===== src/rtl/rand_pkt_pkg.sv =====
// Shared types and helpers for the random AXI-Stream packet generator.
package rand_pkt_pkg;

  typedef enum logic [1:0] {
    ST_IDLE,
    ST_LEN,
    ST_DATA,
    ST_FIN
  } state_e;

  // Byte-enable mask for a beat with `rem` bytes left; full beat once rem >= 8.
  function automatic logic [7:0] keep_mask(input logic [15:0] rem);
    logic [8:0] ones;
    if (rem >= 16'd8) begin
      return 8'hFF;
    end
    ones = (9'd1 << rem[2:0]) - 9'd1;
    return ones[7:0];
  endfunction

endpackage


===== src/rtl/rand_pkt_gen.sv =====
// Random-length packet generator: draws a length from the PRNG, then streams
// PRNG words as AXI-Stream beats, padding bytes past the packet end with zero.
module rand_pkt_gen
  import rand_pkt_pkg::*;
#(
  parameter int unsigned MIN_LEN  = 1,
  parameter int unsigned LEN_BITS = 6
) (
  input  logic        clk,
  input  logic        rst,
  input  logic        start,
  input  logic [15:0] pkt_count,
  input  logic [63:0] rand64,
  output logic        rng_en,
  output logic [63:0] m_tdata,
  output logic [7:0]  m_tkeep,
  output logic        m_tlast,
  output logic        m_tvalid,
  input  logic        m_tready,
  output logic [15:0] len_o,
  output logic        len_valid,
  output logic        busy,
  output logic        done,
  output logic [15:0] pkts_sent
);

  state_e      state_q, state_d;
  logic [15:0] count_q, count_d;
  logic [15:0] rem_q, rem_d;
  logic [15:0] sent_q, sent_d;

  logic [15:0] len_w;
  logic        last_w;
  logic [7:0]  keep_w;
  logic        more_w;

  assign len_w  = 16'(MIN_LEN) + 16'(rand64[LEN_BITS-1:0]);
  assign last_w = (rem_q <= 16'd8);
  assign keep_w = last_w ? keep_mask(rem_q) : 8'hFF;
  // Widened so the comparison cannot wrap when the count is 16'hFFFF.
  assign more_w = ({1'b0, sent_q} + 17'd1) < {1'b0, count_q};

  always_ff @(posedge clk or posedge rst) begin
    if (rst) begin
      state_q <= ST_IDLE;
      count_q <= '0;
      rem_q   <= '0;
      sent_q  <= '0;
    end else begin
      state_q <= state_d;
      count_q <= count_d;
      rem_q   <= rem_d;
      sent_q  <= sent_d;
    end
  end

  always_comb begin
    state_d = state_q;
    count_d = count_q;
    rem_d   = rem_q;
    sent_d  = sent_q;
    unique case (state_q)
      ST_IDLE: begin
        if (start) begin
          if (pkt_count != 16'd0) begin
            count_d = pkt_count;
            sent_d  = '0;
            state_d = ST_LEN;
          end else begin
            state_d = ST_FIN;
          end
        end
      end
      ST_LEN: begin
        rem_d   = len_w;
        state_d = ST_DATA;
      end
      ST_DATA: begin
        if (m_tready) begin
          if (last_w) begin
            sent_d  = sent_q + 16'd1;
            rem_d   = '0;
            state_d = more_w ? ST_LEN : ST_FIN;
          end else begin
            rem_d = rem_q - 16'd8;
          end
        end
      end
      ST_FIN: begin
        state_d = ST_IDLE;
      end
      default: begin
        state_d = ST_IDLE;
      end
    endcase
  end

  always_comb begin
    rng_en    = 1'b0;
    m_tdata   = '0;
    m_tkeep   = '0;
    m_tlast   = 1'b0;
    m_tvalid  = 1'b0;
    len_o     = '0;
    len_valid = 1'b0;
    busy      = (state_q != ST_IDLE);
    done      = (state_q == ST_FIN);
    unique case (state_q)
      ST_LEN: begin
        rng_en    = 1'b1;
        len_valid = 1'b1;
        len_o     = len_w;
      end
      ST_DATA: begin
        m_tvalid = 1'b1;
        rng_en   = m_tready;
        m_tlast  = last_w;
        m_tkeep  = keep_w;
        for (int unsigned i = 0; i < 8; i++) begin
          m_tdata[8*i +: 8] = keep_w[i] ? rand64[8*i +: 8] : 8'h00;
        end
      end
      default: begin
      end
    endcase
  end

  assign pkts_sent = sent_q;

endmodule


===== config.mk =====
export PLATFORM = ihp-sg13g2
export DESIGN_NAME = rand_pkt_gen
export DESIGN_NICKNAME = d
export VERILOG_FILES = /design/src/rtl/rand_pkt_pkg.sv /design/src/rtl/rand_pkt_gen.sv
export SDC_FILE = /design/constraint.sdc
export NUM_CORES = 1
export LEC_CHECK = 0
export ABC_CLOCK_PERIOD_IN_PS = 1750
export BUFFER_PORTS_ARGS = -buffer_cell sg13g2_buf_2
export CORE_MARGIN = 20
export CORE_UTILIZATION = 45
export CTS_CLUSTER_DIAMETER = 50
export DETAILED_ROUTE_END_ITERATION = 10
export GPL_TIMING_DRIVEN = 0
export PLACE_DENSITY = 0.75
export SYNTH_ARGS = -nofsm -noshare
export SYNTH_HDL_FRONTEND = slang
export SYNTH_SLANG_ARGS = --single-unit

===== constraint.sdc =====
create_clock -name clk -period 1.75 [get_ports clk]
set_clock_uncertainty 0.15 [all_clocks]
set_input_delay 0.0875 -clock clk [delete_from_list [all_inputs] [get_ports clk]]
set_output_delay 0.0875 -clock clk [all_outputs]
set_load 0.02 [all_outputs]

# ---- After elaboration in Yosys (flattened, before gate mapping)
# Cells that the tools add are included.
dict set report totals {
  ff_bits 50
  input_bits 84
  out_inout_bits 110
}
dict set report op_classes {
  addsub 5
  n_lt_le_gt_ge 3
  n_eq_ne 7
  n_shift 1
  muxes 33
  n_reduce_logical 9
}
# cell n
set op_table {}
lappend op_table {{$mux W16} 6}
lappend op_table {{$mux W8} 12}
lappend op_table {{$mux W64} 1}
lappend op_table {{$pmux W16 S2} 2}
lappend op_table {{$add A16 B1 Y17 const B} 1}
lappend op_table {{$lt A17 B16 Y1} 1}
lappend op_table {{$add A16 B1 Y16 const B} 1}
lappend op_table {{$ge A16 B4 Y1 const B} 1}
lappend op_table {{$le A16 B4 Y1 const B} 1}
lappend op_table {{$reduce_bool A16 Y1} 1}
lappend op_table {{$sub A16 B4 Y16 const B} 1}
lappend op_table {{$mux W2} 5}
lappend op_table {{$ne A2 B2 Y1 const B} 4}
lappend op_table {{$pmux W2 S4} 1}
lappend op_table {{$shl A1 B3 Y8 const A} 1}
lappend op_table {{$sub A8 B1 Y8 const B} 1}
lappend op_table {{$add A1 B6 Y7 const A} 1}
lappend op_table {{$mux W7} 1}
lappend op_table {{$reduce_and A3 Y1} 2}
lappend op_table {{$reduce_bool A2 Y1} 3}
lappend op_table {{$reduce_and A5 Y1} 1}
lappend op_table {{$eq A2 B2 Y1 const B} 2}
lappend op_table {{$mux W1} 4}
lappend op_table {{$eq A2 B1 Y1 const B} 1}
lappend op_table {{3 further kinds} 3}

# ---- Logic depth before layout (Yosys ltp)
# Gate-level depths: netlist (run 1).
dict set report depth {
  depth_word 6
  depth_mapped 12
}

# ---- Worst setup path before layout (run 1)
# Ideal clock, no wire load.
dict set report synth_timing {
  path_type {register to register}
  startpoint {register sent_q[2] (netlist: pkts_sent[2])}
  endpoint {register state_q[1]}
  arrival_ns 1.410
  required_ns 1.475
  setup_slack_ns 0.065
  path_stages_with_launch 12
  period_less_slack_ns 1.685
  cell_sequence {dfrbpq_1 > buf_16 > nand4_1 > buf_4 > nor3_2 > buf_4 > nand2_2 > xnor2_1 > a221oi_1 > o21ai_1 > nor4_1 > o21ai_1}
}
dict set report synth_between {
  elab_chain_len 6
}
# item line_no
set synth_lines {}
lappend synth_lines {{start, declared} rand_pkt_gen.sv:30} ;# logic [15:0] sent_q, sent_d;
lappend synth_lines {{start signal, assigned} rand_pkt_gen.sv:53} ;# sent_q <= sent_d;
lappend synth_lines {{$add A16 B1 Y17} rand_pkt_gen.sv:41} ;# assign more_w = ({1'b0, sent_q} + 17'd1) < {1'b0, count_q};
lappend synth_lines {{$lt A17 B16 Y1} rand_pkt_gen.sv:41}
lappend synth_lines {{$mux W2} rand_pkt_gen.sv:83} ;# state_d = more_w ? ST_LEN : ST_FIN;
lappend synth_lines {{$mux W2} rand_pkt_gen.sv:80} ;# if (last_w) begin
lappend synth_lines {{$mux W2} rand_pkt_gen.sv:79} ;# if (m_tready) begin
lappend synth_lines {{$pmux W2 S4} rand_pkt_gen.sv:62} ;# unique case (state_q)
lappend synth_lines {{end signal, assigned} rand_pkt_gen.sv:50} ;# state_q <= state_d;
lappend synth_lines {{end, declared} rand_pkt_gen.sv:27} ;# state_e state_q, state_d;
# No other way between the ends. The select of a mux whose other input is x is not followed.
# A chain may end at the register's enable or synchronous reset.

# ---- Worst setup path in the final report (run 1)
dict set report layout_timing {
  startpoint {register rem_q[6]}
  endpoint {output port m_tdata[12]}
}
dict set report layout_between {
  elab_chain_len 6
  elab_cells_between_ends 7
  classes_between {2 x order compare; 5 x mux}
}
# item line_no
set layout_lines {}
lappend layout_lines {{start, declared} rand_pkt_gen.sv:29} ;# logic [15:0] rem_q, rem_d;
lappend layout_lines {{start signal, assigned} rand_pkt_gen.sv:52} ;# rem_q <= rem_d;
lappend layout_lines {{$ge A16 B4 Y1} rand_pkt_pkg.sv:14} ;# if (rem >= 16'd8) begin
lappend layout_lines {{$mux W1} rand_pkt_pkg.sv:14}
lappend layout_lines {{$mux W8} rand_pkt_pkg.sv:17} ;# ones = (9'd1 << rem[2:0]) - 9'd1;
lappend layout_lines {{$mux W8 (*)} rand_pkt_gen.sv:39} ;# assign keep_w = last_w ? keep_mask(rem_q) : 8'hFF;
lappend layout_lines {{$mux W8 (*)} rand_pkt_gen.sv:120} ;# m_tdata[8*i +: 8] = keep_w[i] ? rand64[8*i +: 8] : 8'h00;
lappend layout_lines {{$mux W64 (*)} rand_pkt_gen.sv:108} ;# unique case (state_q)
lappend layout_lines {{end, declared} rand_pkt_gen.sv:15} ;# output logic [63:0] m_tdata,
# Every way passes the cells marked *; elsewhere a longest branch is shown, timed or not.

==> run_results.csv, run 1 <==
group,metric,value,unit
die,tapCellCount,0,
routing,routed_via_density,6.18,
routing,first_pass_iters,4,
finish,syn_to_final_growth,67.9,%
place,place_area,8770,sq um
die,die_h,163,um
die,ios,194,
global_routing,grt_max_degree,9,
global_routing,grt_usage,0.105,
cts,clock_latency,0.24,ns
hold_path,min-delay-start,"rand64[4]",
worst_setup_path,cp-end-kind,"output pin",
cts,clockBufferDepth,2,
finish,drive_gt1_frac,0.399,
hold_path,hold_path.class,"input pin to flip-flop",
finish,num-nets-final,902,
global_routing,first_global_vias,4425,
pwr,p_total,6.80,mW
sta,drv_fanout,0,
synth,avgSynthCellArea,13.9,sq um
worst_setup_path,crit_required,1.51,ns
cts,cts-root-buf,"buf_4",
worst_setup_path,arrival,1.64,ns
sta,maxSlewHeadroom,0.870,
global_routing,grt_pass1_wl,31800,um
routing,wl_per_cell,31.7,um
worst_setup_path,crit_path_start_kind,"flip-flop",
worst_setup_path,timing.rr.start,"rem_q[6]",
die,rows,31,
sta,final_hold_viol_count,0,
run_status,violations,"negative setup slack",
routing,drc,0,
finish,final_common_cell,"buf_2",
worst_setup_path,cp-startpoint,"rem_q[6]",
finish,finalInstanceArea,11400,sq um
run_status,run_status,"finished, violations left",
sta,tightest_slew,0.327,ns
sta,grt_setup_unrepaired,"yes",
place,dp_hpwl,16500,um
sta,fmax,533,MHz
pwr,power_leakage,328,nW
worst_setup_path,r2r-end,"pkts_sent[2]",
worst_setup_path,crit_type,"flip-flop to output pin",
hold_path,holdPathEnd,"rem_q[6]",
cts,cts_tree,"built",
routing,vias,5082,
sta,fin_crit,1.88,ns
cts,cts_num_sinks,50,
pwr,powerDensity,595,nW/um^2
sta,min_period_over_period,1.07,
sta,setup_ws,-0.127,ns
sta,drv_slew,0,
job,max-cap-violations,0,
sta,finalSetupViolations,80,
place,io_buffers,184,
global_routing,gr-total-overflow,0,
cts,clk_pin_slew,0.05,ns
die,start_util,0.474,
synth,yosysSeqAreaShare,0.360,
worst_setup_path,cp_max_fo,8,
routing,wirelength,26100,um
synth,post_synth_num_cell_types,37,
finish,n_antenna_cell,0,
place,gp_congestion,0.587,
synth,synth_ff_type,"dfrbpq_1",
die,fp.dieW,163,um
finish,final_cell_mix,"buf_2 (144), buf_8 (91), buf_1 (88)",
die,core_area,14300,sq um
worst_setup_path,rrSetupSlack,-0.09,ns
pwr,vdd_ir_drop_max,0.0141,V
synth,synth_area,6800,sq um
die,dieArea,26500,sq um
cts,htree_levels,3,
routing,drt_iter0_markers,472,
finish,final_core_util,0.796,
worst_setup_path,ff2ff_path_depth,12,
cts,cts_buffers,9,
routing,ant_nets,0,
synth,ys_ff_latch,50,
hold_path,worstHoldPathCells,4,
global_routing,antenna_found_initial,0,
synth,ys.warnings.count,1,
finish,fill_cells,516,
synth,netlist_instances,488,
## worst max-delay path, stage by stage (launching register included)
cell      delay, ns
dfrbpq_2       0.19
or4_1          0.21
nor4_2         0.20
nand2_2        0.10
nor3_2         0.13
nor2_2         0.06
buf_2          0.09
buf_8          0.08
a21oi_2        0.09
buf_8          0.12
nor2b_1        0.04
buf_2          0.10
## synthesized netlist by cell type (2+ instances only)
cell type	number	share of area
inv_2	2	0.0021
inv_1	18	0.014
o21ai_1	59	0.079
a21oi_2	2	0.0043
xnor2_1	12	0.026
nand2_1	29	0.031
nor2_2	2	0.0032
buf_8	5	0.017
nor3_2	3	0.0072
nor3_1	6	0.0080
mux2_1	14	0.037
nand3_1	17	0.023
nand3b_1	2	0.0037
a21oi_1	30	0.040
dfrbpq_1	50	0.36
nand4_1	7	0.011
a22oi_1	4	0.0064
or4_1	2	0.0043
a21o_1	10	0.019
xor2_1	6	0.013
nand2_2	3	0.0048
nand2b_1	17	0.023
buf_2	7	0.0093
nor2_1	42	0.045
or2_1	11	0.015
and2_1	63	0.084
buf_1	23	0.025
nor2b_1	13	0.017
nor4_2	6	0.019
nor4_1	5	0.0080
a221oi_1	6	0.013
buf_4	7	0.015
## final cells by class
type	instances	area, sq um	share of cell area
Timing Repair Buffer	316	4230	0.370
Multi-Input combinational cell	374	3900	0.341
Sequential cell	50	2470	0.216
Buffer	38	475	0.0416
Clock buffer	9	131	0.0114
Inverter	20	120	0.0105
Tie cell	9	65.3	0.00572
Clock inverter	6	32.7	0.00286
## power by group
| part | switching [mW] | internal, mW |
|---|---|---|
| clock | 0.273 | 0.200 |
| combinational | 1.93 | 2.17 |
| sequential | 0.200 | 2.03 |
## stage by stage
stage	std cells	hold WS, ns	TNS [ns]	setup WS [ns]
global route	822	0.0388	-12.58	-0.208
CTS	783	0.00416	-2.32	-0.0735
floorplan	496	0.0331	0	0.0651
detailed placement	713	0.110	-7.05	-0.439
finish	822	0.0349	-4.44	-0.127
global placement	680	0.106	-0.0590	-0.0590
## logic make-up (layout without fill, tap and decap cells)
kind of cell / Yosys count / in the layout / share of synthesized area
other: 1 / 9 / 0.00107
multiplexers: 14 / 14 / 0.0374
XOR/XNOR: 18 / 18 / 0.0384
buffers and inverters: 63 / 389 / 0.0894
flip-flops: 50 / 50 / 0.360
AND/OR/NAND/NOR: 231 / 231 / 0.313
AO/OA/AOI/OAI: 111 / 111 / 0.161
## worst max path at each step
| stage | end | slack, ns | depth (start not counted) |
|---|---|---|---|
| 5_1_grt | m_tdata[12] | -0.21 | 11 |
| 4_1_cts | m_tdata[15] | -0.07 | 11 |
| 3_5_place_dp | rem_q[8] | -0.44 | 13 |
| 2_1_floorplan | state_q[1] | 0.07 | 11 |
| 6_report | m_tdata[12] | -0.13 | 11 |
| 3_3_place_gp | state_q[1] | -0.06 | 11 |
## sequential cells by signal, indices dropped and copies added (netlist names)
register	count
pkts_sent	16
state_q	2
count_q	16
rem_q	16
## timing repair
| action | in CTS | in global routing |
|---|---|---|
| gates resized for setup | 82 | 125 |
| setup endpoints to repair | 90 | 111 |
| hold endpoints to repair | 19 | 0 |
| pin swaps | 37 | 80 |
| setup buffers | 40 | 43 |
| hold buffers | 20 | 0 |
## layer usage
layer,share of wire,GRT usage,routed length [um]
Metal2,0.55,0.288,14300
Metal3,0.35,0.147,9220
Metal4,0.096,0.00415,2500
Metal5,0,0,0
No activity file was read; power rests on OpenSTA's default activity.
==> run 2: changes to the inputs <==
Settings changed: PLACE_DENSITY 0.75 to 0.76.
==> run 2 against run 1 <==
The flow still finishes with violations (negative setup slack). Hold slack better by 0.060 ns. Core utilization down 2.3 points. First-iteration DRC count is 4.4% lower. Sequential share of layout area increased by 0.66 points. Critical path depth unchanged. Clock power hardly changed. Critical path type unchanged.
==> run_results.csv, run 2 (synthesis results as in run 1) <==
group,metric,value,unit
run_status,run_status,"finished, violations left",
run_status,violations,"negative setup slack",
worst_setup_path,crit_path_start_kind,"flip-flop",
sta,fin_crit,1.90,ns
pwr,p_switching,2.31,mW
place,io_buffers,184,
finish,multiInputGateArea,3870,sq um
finish,area.sequential,2470,sq um
routing,metal4_length,1560,um
routing,routed_via_density,5.90,
hold_path,hold_path.class,"input pin to flip-flop",
routing,first_pass_iters,4,
global_routing,grt_pass1_wl,30900,um
sta,holdWs,0.0951,ns
pwr,p_total,6.64,mW
pwr,p_comb_frac,0.592,
finish,fin_cells,812,
routing,wl_per_cell,29.2,um
die,dieArea,26500,sq um
sta,drv_fanout,0,
worst_setup_path,rrSetupSlack,-0.07,ns
worst_setup_path,crit_required,1.51,ns
die,core_area,14300,sq um
sta,setup_ws,-0.145,ns
cts,clock_latency,0.24,ns
sta,min_period_over_period,1.08,
pwr,power_leakage,328,nW
cts,cts_buffers,9,
routing,ant_nets,0,
cts,cts_tree,"built",
finish,n_antenna_cell,0,
cts,clk_pin_slew,0.05,ns
routing,metal2_length,13100,um
sta,grt_setup_unrepaired,"yes",
sta,finalSetupTns,-2.92,ns
routing,vias,4793,
die,die_h,163,um
global_routing,gr-total-overflow,0,
global_routing,first_global_vias,4255,
global_routing,antenna_found_initial,0,
routing,drc,0,
sta,maxSlewHeadroom,0.899,
finish,fill_cells,588,
die,rows,31,
routing,wirelength,23700,um
pwr,power_switching_share,0.349,
routing,metal3_length,9070,um
sta,final_hold_viol_count,0,
sta,drv_slew,0,
worst_setup_path,arrival,1.66,ns
finish,num-nets-final,892,
pwr,vdd_ir_drop_max,0.0117,V
cts,clockBufferDepth,2,
cts,cts_num_sinks,50,
pwr,powerDensity,599,nW/um^2
worst_setup_path,cp_max_fo,8,
finish,syn_to_final_growth,63.0,%
cts,htree_levels,3,
pwr,seqPwrFrac,0.336,
sta,finalSetupViolations,65,
global_routing,grt_usage,0.103,
routing,drt_iter0_markers,451,
sta,tightest_slew,0.254,ns
pwr,p_int,4.32,mW
place,gp_congestion,0.598,
global_routing,grt_max_degree,9,
worst_setup_path,cp-end-kind,"output pin",
place,dp_cells,713,
cts,cts-root-buf,"buf_4",
job,max-cap-violations,0,
pwr,clkPwrFrac,0.072,
die,start_util,0.474,
place,dp_hpwl,16500,um
finish,final_common_cell,"buf_2",
die,tapCellCount,0,
die,fp.dieW,163,um
finish,final_cell_mix,"buf_2 (149), buf_1 (88), buf_8 (75)",
die,ios,194,
sta,fmax,528,MHz
worst_setup_path,crit_type,"flip-flop to output pin",
finish,drive_gt1_frac,0.378,
==> run 2: cell types whose count changed in the layout (fill, tap and decap cells not counted), sizes merged <==
cell and change:
buf -13, dlygate4sd3 +3
==> run 2: repair_timing <==
item                                    CTS  global route
endpoints found under the setup margin   85           109
pin swaps                                24            74
cloned                                    0             0
resized for setup                        67           117
hold buffers                             24             0
endpoints found under the hold margin    22             0
setup buffers                            33            42
==> run 2: metrics by stage <==
stage / utilization / cell area, sq um / worst slack, ns
after global routing: 0.773 / 11100 / -0.230
after CTS: 0.682 / 9780 / -0.0976
after floorplan: - / 6860 / 0.0651
after global placement: 0.595 / 8530 / -0.0487
final: 0.773 / 11100 / -0.145
after detailed placement: 0.611 / 8770 / -0.458
==> run 2: path summary, 6_finish.rpt <==
check | from | cells after the start | to
setup / recovery | rem_q[5] | 11 | m_tdata[14]
hold reg to reg | rem_q[6] | 2 | rem_q[6]
max in group asynchronous | rst | 5 | rem_q[11]
min in group asynchronous | rst | 4 | pkts_sent[13]
hold / removal | rand64[4] | 4 | rem_q[4]
setup reg to reg | rem_q[5] | 16 | rem_q[15]
==> run 2: power groups by stage <==
| stage | Combinational [mW] | Sequential [mW] | Clock (mW) |
|---|---|---|---|
| 2_1_floorplan | 1.60 | 2.19 | 0 |
| 3_3_place_gp | 2.39 | 2.23 | 0 |
| 3_5_place_dp | 2.53 | 2.24 | 0 |
| 4_1_cts | 2.85 | 2.22 | 0.487 |
| 5_1_grt | 4.15 | 2.26 | 0.521 |
| 6_report | 3.93 | 2.23 | 0.475 |
==> run 2: area by class of cell <==
cell class	count	share of cell area
Timing Repair Buffer	311	0.363
Tie cell	9	0.00589
Multi-Input combinational cell	374	0.349
Inverter	20	0.0116
Clock inverter	6	0.00295
Clock buffer	9	0.0118
Buffer	33	0.0332
Sequential cell	50	0.223
==> run 2: worst max-delay path, stage by stage (launching register included) <==
cell      delay, ns
dfrbpq_2       0.20
or4_1          0.21
nor4_2         0.18
nand2_2        0.10
nor3_2         0.11
nor2_2         0.06
buf_2          0.08
buf_8          0.07
a21oi_2        0.10
buf_8          0.12
nor2b_1        0.05
buf_2          0.11
==> run 2: metal layers <==
layer / share of wire / global-route usage
Metal5: 0 / 0
Metal4: 0.066 / 0.00225
Metal3: 0.38 / 0.145
Metal2: 0.55 / 0.279
==> run 3: changes to the inputs <==
Settings changed: CORE_MARGIN 20 to unset, CTS_BUF_LIST set to sg13g2_buf_16, CTS_CLUSTER_SIZE set to 6.
==> run 3 against run 2 <==
Sequential power about the same. Final area increased by 1.9%. Final cell count unchanged. Register-to-register slack got worse by 0.07 ns. Sequential share of layout area decreased by 0.47 points. Routed wire length decreased by 2.3%. First-iteration DRC count decreased by 12%. The flow still finishes with violations (negative setup slack). Highest routed layer is now Metal5. Critical path type is now flip-flop to flip-flop. Combinational power about the same. Setup slack improved by 0.0034 ns. Hold slack got worse by 0.055 ns.
==> run_results.csv, run 3 (synthesis results as in run 1) <==
group,metric,value,unit
routing,drt_iter0_markers,399,
worst_setup_path,crit_chain,"buf_1 > buf_1 > buf_1 > buf_1 > buf_1 > buf_1 > buf_1 > buf_1 > buf_1 > buf_1 > buf_1 > buf_1 > buf_1 > buf_1 > buf_1 > buf_1 > buf_1 > o21ai_1 > a21oi_1 > a21oi_1",
run_status,violations,"negative setup slack",
finish,syn_to_final_growth,66.1,%
global_routing,antenna_found_initial,0,
cts,cts_tree,"built",
pwr,vdd_ir_drop_max,0.0122,V
die,dieArea,24900,sq um
sta,fmax,529,MHz
place,place_ws,-0.437,ns
pwr,p_total,7.27,mW
worst_setup_path,ff2ff_path_depth,20,
cts,cts_buffers,9,
worst_setup_path,slowest_stage,"dfrbpq_2",
place,io_buffers,184,
worst_setup_path,arrival,1.78,ns
hold_path,min-delay-start,"rand64[0]",
cts,clk_pin_slew,0.02,ns
sta,finalSetupViolations,42,
finish,final_cell_mix,"buf_2 (160), buf_1 (93), buf_8 (61)",
sta,setup_ws,-0.142,ns
finish,drive_gt1_frac,0.383,
place,place_area,8760,sq um
worst_setup_path,r2r-end,"rem_q[6]",
routing,wl_per_cell,28.5,um
worst_setup_path,crit_path_max_incr_delay,0.20,ns
cts,htree_levels,3,
worst_setup_path,timing.rr.start,"rem_q[5]",
global_routing,grt_usage,0.105,
cts,clock_latency,0.16,ns
die,core_area,14800,sq um
sta,fin_crit,1.89,ns
place,dp_hpwl,15600,um
global_routing,grt_pass1_wl,30100,um
cts,cts_num_sinks,50,
hold_path,holdPathEnd,"rem_q[0]",
finish,final_common_cell,"buf_2",
global_routing,gr-total-overflow,0,
cts,cts-root-buf,"buf_16",
pwr,powerDensity,644,nW/um^2
worst_setup_path,crit_path_start_kind,"flip-flop",
routing,drc,0,
sta,tightest_slew,0.262,ns
die,die_h,158,um
hold_path,worstHoldPathCells,3,
sta,maxSlewHeadroom,0.895,
worst_setup_path,crit_type,"flip-flop to flip-flop",
die,tapCellCount,0,
sta,drv_slew,0,
pwr,power_leakage,352,nW
die,ios,194,
worst_setup_path,cp-startpoint,"rem_q[5]",
die,start_util,0.459,
routing,wirelength,23100,um
finish,fin_cells,812,
place,dp_cells,712,
cts,clockBufferDepth,2,
sta,grt_setup_unrepaired,"yes",
worst_setup_path,crit_required,1.64,ns
die,fp.dieW,158,um
routing,vias,4871,
run_status,run_status,"finished, violations left",
finish,n_antenna_cell,0,
routing,routed_via_density,6.00,
worst_setup_path,crit_top_cell,"buf_1",
sta,final_hold_viol_count,0,
global_routing,grt_max_degree,9,
worst_setup_path,rrSetupSlack,-0.14,ns
sta,min_period_over_period,1.08,
global_routing,first_global_vias,4365,
job,max-cap-violations,0,
die,rows,32,
hold_path,hold_path.class,"input pin to flip-flop",
routing,first_pass_iters,5,
routing,ant_nets,0,
place,gp_congestion,0.494,
worst_setup_path,cp_max_fo,6,
finish,num-nets-final,892,
finish,finalInstanceArea,11300,sq um
sta,drv_fanout,0,
worst_setup_path,cp-end-kind,"flip-flop",
[run 3: changes by cell type in the layout (fill, tap and decap cells not counted), sizes merged]
cell	previous run	this run
dlygate4sd3	23	17
buf	330	336
[run 3: how the worst max path moves through the flow]
stage / end / slack, ns / depth (start not counted)
final: rem_q[6] / -0.14 / 20
after global routing: rem_q[6] / -0.27 / 20
after CTS: m_tdata[13] / -0.02 / 11
after detailed placement: rem_q[9] / -0.44 / 13
after global placement: state_q[1] / -0.03 / 11
after floorplan: state_q[1] / 0.07 / 11
[run 3: timing repair]
item / 4_1_cts / 5_1_grt
hold endpoints to repair: 17 / 0
setup buffers: 24 / 58
hold buffers: 17 / 0
endpoints found under the setup margin: 90 / 102
pin swaps: 18 / 63
gates resized for setup: 64 / 112
cloned: 0 / 0
[run 3: layer usage]
| layer | GRT usage | wire length (um) | vias up |
|---|---|---|---|
| Metal1 | - | - | 2327 |
| Metal2 | 0.275 | 12800 | 2275 |
| Metal3 | 0.156 | 8660 | 263 |
| Metal4 | 0.00147 | 1640 | 6 |
| Metal5 | 0 | 39 | - |
[run 3: area by class of cell]
class / instances / area [sq um]
Timing Repair Buffer: 306 / 3750
Clock buffer: 9 / 408
Buffer: 38 / 524
Fill cell: 596 / 3510
Multi-Input combinational cell: 374 / 3910
Inverter: 20 / 138
Sequential cell: 50 / 2470
Clock inverter: 6 / 32.7
Tie cell: 9 / 65.3
[run 3: worst max-delay path, delay by kind of cell (launching register included)]
family          cells  cell delay (ns)
buf+inv            17             1.15
flops               1             0.20
compound gates      3             0.27
[run 3: per-stage QoR]
stage | TNS, ns | util | hold WS (ns)
final | -1.25 | 0.763 | 0.0406
after detailed placement | -6.42 | 0.592 | 0.114
after global routing | -8.66 | 0.763 | 0.0259
after global placement | -0.0337 | 0.576 | 0.108
after floorplan | 0 | - | 0.0331
after CTS | -0.131 | 0.667 | 0.0205
[run 3: where the power goes]
group | switching [mW] | internal, mW
Combinational | 1.84 | 2.06
Sequential | 0.211 | 2.04
Clock | 0.363 | 0.758
